<file path="config.mk">
export PLATFORM = asap7
export DESIGN_NAME = uart_cmd_reset_flat
export DESIGN_NICKNAME = d
export VERILOG_FILES = /design/src/rtl/uart_cmd_pkg.sv /design/src/rtl/uart_cmd_reset_if.sv /design/src/rtl/uart_cmd_reset_rise_detect.sv /design/src/rtl/uart_cmd_reset.sv /design/src/flat_wrapper.sv
export SDC_FILE = /design/constraint.sdc
export NUM_CORES = 1
export LEC_CHECK = 0
export ABC_AREA = 1
export BUFFER_PORTS_ARGS = -buffer_cell BUFx2_ASAP7_75t_R
export CAP_MARGIN = 20
export CORE_MARGIN = 1
export CORE_UTILIZATION = 29
export CORNER = TC
export CTS_CLUSTER_SIZE = 12
export DETAILED_ROUTE_END_ITERATION = 6
export PLACE_DENSITY = 0.5
export SYNTH_ARGS = -nofsm -noshare
export SYNTH_HDL_FRONTEND = slang
export SYNTH_HIERARCHICAL = 1
export SYNTH_MINIMUM_KEEP_SIZE = 0
export SYNTH_SLANG_ARGS = --single-unit
</file>
<file path="constraint.sdc">
# times in ps, capacitances in fF
create_clock -name clk -period 280 [get_ports clk]
set_input_delay 28 -clock clk [delete_from_list [all_inputs] [get_ports clk]]
set_output_delay 28 -clock clk [all_outputs]
set_load 1 [all_outputs]
</file>
<file path="src/rtl/uart_cmd_pkg.sv">
// Shared types and constants for the UART command-byte blocks.
package uart_cmd_pkg;

  typedef enum logic [1:0] {
    IDLE,
    MATCH,
    PULSE,
    HOLDOFF
  } state_e;

  localparam logic [7:0] DEF_RST_CMD = 8'hFF;

  // Acknowledge byte echoed back to the host: bitwise complement of the command.
  function automatic logic [31:0] ack_byte(input logic [31:0] cmd);
    return ~cmd;
  endfunction

endpackage

</file>
<file path="src/rtl/uart_cmd_reset_if.sv">
// Receiver-side and request-side signal bundle for uart_cmd_reset.
// Optional ack transmit signals exist only when UART_CMD_RESET_ACK_EN is defined.
interface uart_cmd_reset_if #(
  parameter int DATA_W = 8,
  parameter int CNT_W  = 2
);
  logic              rx_data_fresh;
  logic [DATA_W-1:0] rx_data;
  logic              rst_req;
  logic              busy;
  logic [CNT_W-1:0]  match_cnt;
`ifdef UART_CMD_RESET_ACK_EN
  logic [DATA_W-1:0] tx_data;
  logic              tx_start;
  logic              tx_busy;

  modport master (output rx_data_fresh, rx_data, tx_busy,
                  input  rst_req, busy, match_cnt, tx_data, tx_start);
  modport slave  (input  rx_data_fresh, rx_data, tx_busy,
                  output rst_req, busy, match_cnt, tx_data, tx_start);
`else
  modport master (output rx_data_fresh, rx_data,
                  input  rst_req, busy, match_cnt);
  modport slave  (input  rx_data_fresh, rx_data,
                  output rst_req, busy, match_cnt);
`endif
endinterface

</file>
<file path="src/rtl/uart_cmd_reset_rise_detect.sv">
// Registered 1-bit rising-edge detector; an edge seen while rst is high is dropped.
module rise_detect (
  input  logic clk,
  input  logic rst,
  input  logic d_i,
  output logic rise_o
);
  logic d_q;

  always_ff @(posedge clk) begin
    if (rst) d_q <= 1'b0;
    else     d_q <= d_i;
  end

  assign rise_o = d_i & ~d_q & ~rst;
endmodule

</file>
<file path="src/rtl/uart_cmd_reset.sv">
// Counts consecutive command bytes from the UART receiver and issues a reset-request pulse.
// Defining UART_CMD_RESET_ACK_EN adds a one-shot acknowledge byte toward the transmitter.
module uart_cmd_reset
  import uart_cmd_pkg::*;
#(
  parameter int                DATA_W         = 8,
  parameter logic [DATA_W-1:0] RST_CMD        = DATA_W'(DEF_RST_CMD),
  parameter int                RST_COUNT      = 3,
  parameter int                PULSE_CYCLES   = 4,
  parameter int                TIMEOUT_CYCLES = 1000,
  parameter int                HOLDOFF_CYCLES = 16
) (
  input logic             clk,
  input logic             rst,
  uart_cmd_reset_if.slave bus
);
  localparam int CW   = $clog2(RST_COUNT + 1);
  localparam int TMAX = (TIMEOUT_CYCLES > PULSE_CYCLES)
                      ? ((TIMEOUT_CYCLES > HOLDOFF_CYCLES) ? TIMEOUT_CYCLES : HOLDOFF_CYCLES)
                      : ((PULSE_CYCLES > HOLDOFF_CYCLES) ? PULSE_CYCLES : HOLDOFF_CYCLES);
  localparam int TW   = (TMAX < 1) ? 1 : $clog2(TMAX + 1);
  localparam logic [TW-1:0] T_TIMEOUT = TW'(TIMEOUT_CYCLES);
  localparam logic [TW-1:0] T_PULSE   = TW'(PULSE_CYCLES - 1);
  localparam logic [TW-1:0] T_HOLD    = TW'((HOLDOFF_CYCLES > 0) ? HOLDOFF_CYCLES - 1 : 0);

  state_e          state_q, state_d;
  logic [CW-1:0]   cnt_q, cnt_d;
  logic [TW-1:0]   tmr_q, tmr_d;
  logic            rst_req_q, busy_q;
  logic            accept, is_cmd, expire;

  rise_detect u_rise (
    .clk    (clk),
    .rst    (rst),
    .d_i    (bus.rx_data_fresh),
    .rise_o (accept)
  );

  assign is_cmd = (bus.rx_data == RST_CMD);
  // Expire one step before the timer would reach zero so the TIMEOUT_CYCLES-th gap is still valid.
  assign expire = (TIMEOUT_CYCLES != 0) && (tmr_q == TW'(1));

  always_comb begin
    state_d = state_q;
    cnt_d   = cnt_q;
    tmr_d   = tmr_q;
    unique case (state_q)
      IDLE: begin
        if (accept && is_cmd) begin
          if (RST_COUNT == 1) begin
            state_d = PULSE;
            cnt_d   = '0;
            tmr_d   = T_PULSE;
          end else begin
            state_d = MATCH;
            cnt_d   = CW'(1);
            tmr_d   = T_TIMEOUT;
          end
        end
      end
      MATCH: begin
        if (accept) begin
          if (!is_cmd) begin
            state_d = IDLE;
            cnt_d   = '0;
            tmr_d   = '0;
          end else if (cnt_q == CW'(RST_COUNT - 1)) begin
            state_d = PULSE;
            cnt_d   = '0;
            tmr_d   = T_PULSE;
          end else begin
            cnt_d = cnt_q + CW'(1);
            tmr_d = T_TIMEOUT;
          end
        end else if (expire) begin
          state_d = IDLE;
          cnt_d   = '0;
          tmr_d   = '0;
        end else if (tmr_q != '0) begin
          tmr_d = tmr_q - TW'(1);
        end
      end
      PULSE: begin
        if (tmr_q == '0) begin
          state_d = (HOLDOFF_CYCLES == 0) ? IDLE : HOLDOFF;
          tmr_d   = T_HOLD;
        end else begin
          tmr_d = tmr_q - TW'(1);
        end
      end
      HOLDOFF: begin
        if (tmr_q == '0) state_d = IDLE;
        else             tmr_d   = tmr_q - TW'(1);
      end
      default: state_d = IDLE;
    endcase
  end

  always_ff @(posedge clk) begin
    if (rst) begin
      state_q   <= IDLE;
      cnt_q     <= '0;
      tmr_q     <= '0;
      rst_req_q <= 1'b0;
      busy_q    <= 1'b0;
    end else begin
      state_q   <= state_d;
      cnt_q     <= cnt_d;
      tmr_q     <= tmr_d;
      rst_req_q <= (state_d == PULSE);
      busy_q    <= (state_d != IDLE);
    end
  end

  assign bus.rst_req   = rst_req_q;
  assign bus.busy      = busy_q;
  assign bus.match_cnt = cnt_q;

`ifdef UART_CMD_RESET_ACK_EN
  localparam logic [DATA_W-1:0] ACK_BYTE = DATA_W'(ack_byte(32'(RST_CMD)));

  logic              ack_pend_q, tx_start_q;
  logic [DATA_W-1:0] tx_data_q;

  // A new pulse entry re-arms the pending flag even if a stale ack is leaving this cycle.
  always_ff @(posedge clk) begin
    if (rst) begin
      ack_pend_q <= 1'b0;
      tx_start_q <= 1'b0;
      tx_data_q  <= '0;
    end else begin
      tx_start_q <= 1'b0;
      if (ack_pend_q && !bus.tx_busy) begin
        tx_start_q <= 1'b1;
        tx_data_q  <= ACK_BYTE;
        ack_pend_q <= 1'b0;
      end
      if (state_d == PULSE && state_q != PULSE) ack_pend_q <= 1'b1;
    end
  end

  assign bus.tx_start = tx_start_q;
  assign bus.tx_data  = tx_data_q;
`endif
endmodule

</file>
<file path="src/flat_wrapper.sv">
// flat-port wrapper written by rule: the top's interface ports become plain ports
module uart_cmd_reset_flat import uart_cmd_pkg::*;
#(
  parameter int                DATA_W         = 8,
  parameter logic [DATA_W-1:0] RST_CMD        = DATA_W'(DEF_RST_CMD),
  parameter int                RST_COUNT      = 3,
  parameter int                PULSE_CYCLES   = 4,
  parameter int                TIMEOUT_CYCLES = 1000,
  parameter int                HOLDOFF_CYCLES = 16
)
  (clk, rst, bus_rx_data_fresh, bus_rx_data, bus_rst_req, bus_busy, bus_match_cnt);
  uart_cmd_reset_if #(.DATA_W(DATA_W), .CNT_W(2)) bus_i ();
  input logic clk;
  input logic rst;
  input wire logic [$bits(bus_i.rx_data_fresh)-1:0] bus_rx_data_fresh;
  input wire logic [$bits(bus_i.rx_data)-1:0] bus_rx_data;
  output wire logic [$bits(bus_i.rst_req)-1:0] bus_rst_req;
  output wire logic [$bits(bus_i.busy)-1:0] bus_busy;
  output wire logic [$bits(bus_i.match_cnt)-1:0] bus_match_cnt;
  assign bus_i.rx_data_fresh = bus_rx_data_fresh;
  assign bus_i.rx_data = bus_rx_data;
  assign bus_rst_req = bus_i.rst_req;
  assign bus_busy = bus_i.busy;
  assign bus_match_cnt = bus_i.match_cnt;
  uart_cmd_reset #(.DATA_W(DATA_W), .RST_CMD(RST_CMD), .RST_COUNT(RST_COUNT), .PULSE_CYCLES(PULSE_CYCLES), .TIMEOUT_CYCLES(TIMEOUT_CYCLES), .HOLDOFF_CYCLES(HOLDOFF_CYCLES)) u_core (.clk(clk), .rst(rst), .bus(bus_i));
endmodule
</file>
==> results.json, run 1 <==
{
  "r2r_cells": 10,
  "hpwl_um": 276,
  "multiInputGateArea_um2": 13.3,
  "synth_nets": 180,
  "path_cells": "NAND2x2 > NOR2x2 > INVx1 > AND3x1 > INVx1 > AOI21x1 > NOR2x1 > NAND2x2 > OAI21x1 > NOR2x1",
  "status": "completed",
  "tightest_slew_ps": 80.7,
  "via_count": 1324,
  "path_buf_inv": 2,
  "fill_cells": 366,
  "slew_headroom_pct": 74.8,
  "ir_worst_vdd_uv": 1050,
  "fin_ws_ps": 11.3,
  "syn_inst": 169,
  "wl_m3_um": 157,
  "synth.avg_cell_area_um2": 0.119,
  "clkLatencyLatePin_ps": 46,
  "fin_area_um2": 24.4,
  "crit_cells": 10,
  "worst_hold_slack_ps": 13.4,
  "fp.dieH_um": 10.3,
  "grt_usage_pct": 4.00,
  "hold_viol_final": 0,
  "path_class": "flip-flop to flip-flop",
  "cap_violations": 0,
  "clkSinkCount": 17,
  "clock-root-buffer": "BUFx2",
  "synth.largest_area_cell": "DFFHQNx1",
  "crit_arrival_ps": 305,
  "syn_area_um2": 20.0,
  "syn_to_final_growth_pct": 21.7,
  "place_area_um2": 23.9,
  "htreeDepth": 1,
  "startpoint": "u_core/u_rise/d_q",
  "ys_warn_count": 34,
  "start_kind": "flip-flop",
  "routed_wl_um": 319,
  "drive_above_1_share_pct": 33.8,
  "design.die.area_um2": 106,
  "period_share_pct": 96.0,
  "worst-path-max-fanout": 4,
  "grt_pass1_vias": 1306,
  "pre_cts_slack_ps": 4.80,
  "wire_per_inst_um": 1.22,
  "worstSetupEndpointType": "flip-flop",
  "grt_pass1_wl_um": 557,
  "rr_endpoint": "u_core/bus.match_cnt[1]",
  "dr.pass1.iters": 2,
  "yosysUniqueCellTypes": 20,
  "dp_cells": 255,
  "nets": 213,
  "rows": 30,
  "crit_slowest_cell": "DFFHQNx1",
  "grt_overflow": 0,
  "core-area_um2": 66.9,
  "die_w_um": 10.3,
  "ys_ff_latch": 17,
  "initial_utilization_pct": 30.0,
  "cts_buffers": 3,
  "ant_nets": 0,
  "cp.required_ps": 317,
  "diodes": 0,
  "fmax_mhz": 3720,
  "reg2reg_from": "u_core/u_rise/d_q",
  "wl_m4_um": 17,
  "cts_tree": "done",
  "setup_viol": 0,
  "crit_path_end": "u_core/bus.match_cnt[1]",
  "viasPerCell": 5.07,
  "power_mw": 0.123,
  "synth_area_leaders": "DFFHQNx1, OAI21x1, NAND2x1, AOI21x1, NOR2x1",
  "min_period_ps": 269,
  "cellPowerDensity_mw_per_mm2": 5040,
  "leakage_nw": 24.7,
  "routabilityCongestion": 0.514,
  "io_pins": 15,
  "clock_path_buffers": 2,
  "fin_skew_ps": 3.00,
  "grt_max_degree": 11,
  "critPathTopFamily": "simple AND/OR/NAND/NOR gates",
  "drtIter0Drc": 12,
  "port_buffers": 14,
  "cp_slowest_stage_delay_ps": 63,
  "wl_m2_um": 142,
  "seqCellArea_um2": 4.96,
  "rsz0062_at_grt": "yes",
  "clkTransAtPathRegs_ps": 32,
  "synth_seq_area_share_pct": 24.7,
  "slew_violations": 0,
  "reg2reg_slack_ps": 11,
  "route.detailed.drc": 0,
  "hp-class": "primary input to flip-flop",
  "synth_top_area_share_pct": 24.7,
  "fin_cells": 261
}
## cell usage after synthesis, drive strengths merged
library cell / count
XOR2: 5
INV: 33
AOI21: 16
NOR2: 24
XNOR2: 1
OA21: 1
OAI21: 26
BUF: 2
NOR3: 5
NAND3: 4
DFFHQN: 17
AND2: 5
AND3: 2
NAND2: 28
## through the flow
stage	TNS (ps)	util, %
floorplan	0	-
global placement	0	35.7
detailed placement	0	35.7
CTS	0	36.2
global route	-0.665	36.4
finish	0	36.4
## flip-flops by register name, indices dropped and copies added, names as in the netlist
signal,cells
u_core/bus.busy,1
u_core/bus.match_cnt,2
u_core/tmr_q,10
u_core/bus.rst_req,1
u_core/state_q,2
u_core/u_rise/d_q,1
## timing repair
item                       CTS  global route
hold endpoints to repair     1             0
hold buffers                 1             0
setup endpoints to repair    0             3
gates resized for setup      0             1
setup buffers                0             1
## worst register-to-register path, delay by kind of cell (launching register included)
kind / cells / stage delay (ps)
and+or+nand+nor: 6 / 133
DFF: 1 / 63
AOI/OAI and AO/OA: 2 / 37
buffers and inverters: 2 / 27
## cell usage in the layout, fill, tap and decap left out, types with 2 or more instances in the layout
master,count
AOI21x1,16
NOR2x2,4
INVx3,4
INVx1,23
OAI21x1,26
NOR3x1,5
NAND3x1,3
BUFx3,15
AND3x1,2
NAND2x2,7
NOR2x1,20
DFFHQNx1,17
XOR2x2,5
NAND2x1,21
BUFx2,19
AND2x2,5
INVx2,6
## report_power, final
group | internal (mW) | leakage [nW] | switching (mW) | total [mW]
Combinational | 0.00469 | 20.7 | 0.00727 | 0.0120
Sequential | 0.0715 | 3.72 | 0.000298 | 0.0718
Clock | 0.0146 | 0.273 | 0.0245 | 0.0391
Total | 0.0908 | 24.7 | 0.0320 | 0.123
## area by class of cell
class	count	area share, %
multi-input cells	117	54.7
well taps	60	7.17
flip-flops and latches	17	20.3
clock buffers	4	1.20
inverters	33	6.75
repair buffers	30	9.86
## how the worst min path moves through the flow
stage | from | end | slack, ps | cells past startpoint
3_3_place_gp | bus_rx_data_fresh | u_core/u_rise/d_q | 53 | 3
4_1_cts | bus_rx_data_fresh | u_core/u_rise/d_q | 12 | 4
5_1_grt | bus_rx_data_fresh | u_core/u_rise/d_q | 11 | 4
2_1_floorplan | rst | u_core/u_rise/d_q | 24 | 1
3_5_place_dp | bus_rx_data_fresh | u_core/u_rise/d_q | 52 | 3
6_report | bus_rx_data_fresh | u_core/u_rise/d_q | 13 | 4
## per-layer routing
metal,vias up,GRT usage (%),part of all wire [%]
M4,6,1.95,5.3
M1,588,-,-
M2,706,9.01,45
M6,0,0,0
M7,-,0,0
M3,24,7.89,49
M5,0,0.506,0.63
## cells by family (layout without fill, tap and decap cells)
logic type,after synthesis,in the layout,synth area share (%)
simple gates,68,68,36.5
compound gates,43,43,24.9
flops,17,17,24.7
buf+inv,35,67,9.02
xor+xnor,6,6,4.80
No activity file was read; power rests on OpenSTA's default activity.
==> run 2: changes to the inputs <==
--- a/config.mk
+++ b/config.mk
@@ -5,15 +5,15 @@
 export SDC_FILE = /design/constraint.sdc
 export NUM_CORES = 1
 export LEC_CHECK = 0
-export ABC_AREA = 1
 export BUFFER_PORTS_ARGS = -buffer_cell BUFx2_ASAP7_75t_R
 export CAP_MARGIN = 20
 export CORE_MARGIN = 1
 export CORE_UTILIZATION = 29
 export CORNER = TC
+export CTS_CLUSTER_DIAMETER = 40
 export CTS_CLUSTER_SIZE = 12
 export DETAILED_ROUTE_END_ITERATION = 6
-export PLACE_DENSITY = 0.5
+export PLACE_DENSITY = 0.6
 export SYNTH_ARGS = -nofsm -noshare
 export SYNTH_HDL_FRONTEND = slang
 export SYNTH_HIERARCHICAL = 1
==> run 2 against run 1 <==
  * Clock skew is 0.35 ps higher
  * Synthesized cell count fell by 21%
  * Critical path type unchanged
  * First-iteration DRC count grew to 2.7 times the previous value
  * Critical endpoint is now u_core/tmr_q[0]
  * Area after synthesis is 12% lower
  * Clock power is 2% lower
  * Cell count is 16% lower
==> results.json, run 2 <==
{
  "nets": 176,
  "clkSinkCount": 17,
  "period_share_pct": 97.5,
  "ys_warn_count": 34,
  "cellPowerDensity_mw_per_mm2": 5510,
  "ant_nets": 0,
  "ir_worst_vdd_uv": 1080,
  "yosysUniqueCellTypes": 36,
  "dr.pass1.iters": 2,
  "clkLatencyLatePin_ps": 45,
  "leakage_nw": 24.2,
  "die_w_um": 9.80,
  "cts_buffers": 3,
  "port_buffers": 14,
  "largest_register_ffs": 10,
  "cp_slowest_stage_delay_ps": 62,
  "path_class": "flip-flop to flip-flop",
  "core-area_um2": 58.4,
  "clkTransAtPathRegs_ps": 32,
  "crit_slowest_cell": "DFFHQNx1",
  "status": "completed",
  "io_pins": 15,
  "ys.flop_type": "DFFHQNx1",
  "layout_commonest_cell": "BUFx2",
  "drive_above_1_share_pct": 52.4,
  "setup_viol": 0,
  "final_util_pct": 37.2,
  "fin_skew_ps": 3.35,
  "min_period_ps": 273,
  "rsz0062_at_grt": "no",
  "hpwl_um": 279,
  "dp_cells": 214,
  "cts_tree": "done",
  "slew_violations": 0,
  "syn_area_um2": 17.6,
  "fmax_mhz": 3660,
  "clock-root-buffer": "BUFx2",
  "pre_cts_slack_ps": 2.82,
  "grt_pass1_vias": 1347,
  "grt_overflow": 0,
  "synth_common_cells": "DFFHQNx1, INVx1, AO21x1",
  "ys_ff_latch": 17,
  "design.die.area_um2": 96.0,
  "power_mw": 0.120,
  "synth_nets": 144,
  "fp.dieH_um": 9.80,
  "worst-path-max-fanout": 8,
  "syn_inst": 133,
  "synth_area_leaders": "DFFHQNx1, AO21x1, AND4x2, AND2x2, AO211x2",
  "wire_per_inst_um": 1.60,
  "fin_cells": 220,
  "grt_pass1_wl_um": 590,
  "hold_viol_final": 0,
  "ys_async_sr_fraction_pct": 0,
  "routabilityCongestion": 0.511,
  "grt_usage_pct": 4.68,
  "largest_register": "u_core/tmr_q",
  "synth.avg_cell_area_um2": 0.133,
  "fin_area_um2": 21.7,
  "worst_hold_slack_ps": 2.90,
  "rows": 28,
  "syn_to_final_growth_pct": 23.1,
  "route.detailed.drc": 0,
  "cp.required_ps": 315,
  "cap_violations": 0,
  "diodes": 0,
  "worstSetupEndpointType": "flip-flop",
  "via_count": 1367,
  "synth_top_area_share_pct": 28.1,
  "viasPerCell": 6.21,
  "initial_utilization_pct": 30.2,
  "slew_headroom_pct": 79.7,
  "htreeDepth": 1,
  "clock_path_buffers": 2,
  "reg2reg_slack_ps": 7,
  "fin_ws_ps": 7.06,
  "start_kind": "flip-flop",
  "synth.largest_area_cell": "DFFHQNx1",
  "tightest_slew_ps": 65.0,
  "routed_wl_um": 351,
  "finalSetupTns_ps": 0,
  "drtIter0Drc": 32,
  "place_area_um2": 21.2,
  "synthMostInstantiatedCell": "DFFHQNx1",
  "hp-class": "primary input to flip-flop",
  "grt_max_degree": 11,
  "synth_seq_area_share_pct": 28.1,
  "path_cells": "AND4x2 > AND5x2 > OR3x4 > NAND2x2 > OA211x2",
  "crit_arrival_ps": 308,
  "final_cell_mix": "BUFx2, DFFHQNx1, BUFx3"
}
-- run 2: path summary, 6_finish.rpt --
kind,startpoint,end,depth (start not counted)
hold reg to reg,u_core/tmr_q[9],u_core/tmr_q[9],1
setup / recovery,u_core/tmr_q[5],u_core/tmr_q[0],5
setup reg to reg,u_core/tmr_q[5],u_core/tmr_q[0],5
hold / removal,rst,u_core/u_rise/d_q,3
-- run 2: where the power goes --
part | switching, mW | leakage [nW] | internal (mW)
Combinational | 0.00436 | 20.2 | 0.00507
Clock | 0.0239 | 0.273 | 0.0146
Sequential | 0.000188 | 3.73 | 0.0716
Total | 0.0284 | 24.2 | 0.0913
-- run 2: timing repair --
action,CTS,global route
setup buffers,0,1
gates resized for setup,0,1
endpoints found under the setup margin,0,3
hold buffers,1,0
endpoints found under the hold margin,1,0
-- run 2: worst max-delay path: cells and delay by family, from the launching register on --
family,cells,cell delay (ps)
AO/OA/AOI/OAI,1,35
flip-flops,1,62
AND/OR/NAND/NOR,4,161
-- run 2: cell type report --
cell class	count	area [µm²]
clock buffer	4	0.292
tap	56	1.63
timing repair buffer	31	2.49
sequential	17	4.96
fill	292	36.7
inverter	14	0.627
multi-input combinational	98	11.7
-- run 2: metal layers --
layer  GRT usage [%]  vias to the layer above  wire (µm)
M1                 -                      558          -
M2              9.55                      724        133
M3              9.85                       67        183
M4              1.63                       18         21
M5              1.57                        0         13
M6                 0                        0          0
M7                 0                        -          0
-- run 2: kinds of logic after synthesis --
logic type	count (synthesis)	share of synthesized area, %
DFF	17	28.1
AOI/OAI and AO/OA	41	31.1
xor gates and xnor gates	4	3.64
buffers and inverters	18	5.70
and+or+nand+nor	53	31.5
==> run 3: changes to the inputs <==
--- a/config.mk
+++ b/config.mk
@@ -13,6 +13,7 @@
 export CTS_CLUSTER_DIAMETER = 40
 export CTS_CLUSTER_SIZE = 12
 export DETAILED_ROUTE_END_ITERATION = 6
+export HOLD_SLACK_MARGIN = 15.0
 export PLACE_DENSITY = 0.6
 export SYNTH_ARGS = -nofsm -noshare
 export SYNTH_HDL_FRONTEND = slang
==> run 3 against run 2 <==
  * Worst hold slack gained 13 ps
  * Via count down 0.44%
  * Clock skew increased by 0.23 ps
  * Sequential share of layout area is 0.15 points lower
  * Sequential power is essentially flat
  * Core utilization increased by 0.25 points
  * Die area stayed put
  * Routed wire length rose by 0.28%
  * Cell area rose by 0.67%
  * Critical path type unchanged
  * Largest cell class unchanged
==> results.json, run 3 (synthesized netlist as in run 2, its figures left out) <==
{
  "die_w_um": 9.80,
  "dr.pass1.iters": 3,
  "fin_skew_ps": 3.57,
  "largest_register_ffs": 10,
  "seqCellArea_um2": 4.96,
  "leakage_nw": 24.4,
  "rows": 28,
  "slew_headroom_pct": 79.7,
  "fp.dieH_um": 9.80,
  "htreeDepth": 1,
  "cellPowerDensity_mw_per_mm2": 5490,
  "grt_pass1_wl_um": 593,
  "worstSetupEndpointType": "flip-flop",
  "routabilityCongestion": 0.511,
  "rsz0062_at_grt": "no",
  "core-area_um2": 58.4,
  "cp_slowest_stage_delay_ps": 62,
  "largest_register": "u_core/tmr_q",
  "cp.required_ps": 314,
  "worst_hold_slack_ps": 16.4,
  "nets": 178,
  "multiInputGateArea_um2": 11.7,
  "grt_overflow": 0,
  "wl_m3_um": 184,
  "min_period_ps": 274,
  "setup_viol": 0,
  "clkSinkCount": 17,
  "slew_violations": 0,
  "routed_wl_um": 352,
  "clock_path_buffers": 2,
  "design.die.area_um2": 96.0,
  "tightest_slew_ps": 65.0,
  "path_class": "flip-flop to flip-flop",
  "clkTransAtPathRegs_ps": 32,
  "grt_pass1_vias": 1354,
  "start_kind": "flip-flop",
  "syn_to_final_growth_pct": 23.9,
  "cap_violations": 0,
  "fmax_mhz": 3660,
  "crit_slowest_cell": "DFFHQNx1",
  "wire_per_inst_um": 1.59,
  "wl_m2_um": 132,
  "finalSetupTns_ps": 0,
  "crit_arrival_ps": 308,
  "hp-class": "primary input to flip-flop",
  "worst-path-max-fanout": 8,
  "via_count": 1361,
  "status": "completed",
  "layout_commonest_cell": "BUFx2",
  "viasPerCell": 6.13,
  "path_buf_inv": 0,
  "hold_viol_final": 0,
  "critPathTopFamily": "simple AND/OR/NAND/NOR gates",
  "initial_utilization_pct": 30.2,
  "ir_worst_vdd_uv": 1080,
  "wl_m4_um": 21,
  "ant_nets": 0,
  "reg2reg_slack_ps": 6,
  "diodes": 0,
  "period_share_pct": 97.7,
  "clkLatencyLatePin_ps": 45,
  "clock-root-buffer": "BUFx2",
  "grt_usage_pct": 4.71,
  "routed.top_layer": "M5",
  "hpwl_um": 279,
  "cts_tree": "done",
  "route.detailed.drc": 0,
  "drtIter0Drc": 33,
  "port_buffers": 14,
  "path_cells": "AND4x2 > AND5x2 > OR3x4 > NAND2x2 > OA211x2",
  "cts_buffers": 3,
  "io_pins": 15,
  "final_cell_mix": "BUFx2, DFFHQNx1, BUFx3",
  "fill_cells": 294,
  "drive_above_1_share_pct": 53.0,
  "grt_max_degree": 11
}
run 3: cell types whose count changed in the layout (fill, tap and decap cells not counted), sizes merged:
cell,delta
BUF,+2
run 3: worst paths after layout:
kind                         from         endpoint  cells past startpoint
hold reg to reg   u_core/tmr_q[9]  u_core/tmr_q[9]                      1
setup reg to reg  u_core/tmr_q[5]  u_core/tmr_q[0]                      5
setup / recovery  u_core/tmr_q[5]  u_core/tmr_q[0]                      5
hold / removal                rst  u_core/bus.busy                      3
run 3: cell type report:
type                       instances  area share [%]
timing repair buffer              33            12.1
inverter                          14            2.87
tap                               56            7.47
sequential                        17            22.7
clock buffer                       4            1.33
multi-input combinational         98            53.6
run 3: power by group:
group / switching (mW) / internal [mW] / total, mW / leakage, nW
sequential: 0.000192 / 0.0716 / 0.0718 / 3.73
combinational: 0.00449 / 0.00542 / 0.00994 / 20.4
clock: 0.0237 / 0.0146 / 0.0383 / 0.273
run 3: stage by stage:
| stage | cells | power (mW) | worst slack (ps) | util, % | instance area, µm² |
|---|---|---|---|---|---|
| detailed placement | 214 | 0.0842 | 2.82 | 36.4 | 21.2 |
| global route | 222 | 0.124 | 0.707 | 37.4 | 21.9 |
| finish | 222 | 0.120 | 6.49 | 37.4 | 21.9 |
| CTS | 221 | 0.121 | 4.37 | 37.3 | 21.8 |
| floorplan | 133 | 0.0804 | 4.28 | - | 17.7 |
| global placement | 214 | 0.0842 | 3.79 | 36.4 | 21.2 |
run 3: timing repair:
action	4_1_cts	5_1_grt
setup buffers	0	1
endpoints found under the setup margin	0	3
resized for setup	0	1
hold buffers	3	0
endpoints found under the hold margin	1	0
run 3: per-layer routing:
metal	global-route usage, %	up-vias
M1	-	562
M2	9.55	715
M3	9.98	66
M4	1.63	18
M5	1.57	0
M6	0	0
M7	0	-
run 3: worst register-to-register path, delay by kind of cell, from the launching register on:
kind	cells	stage delay, ps
compound gates	1	36
flops	1	62
simple gates	4	164
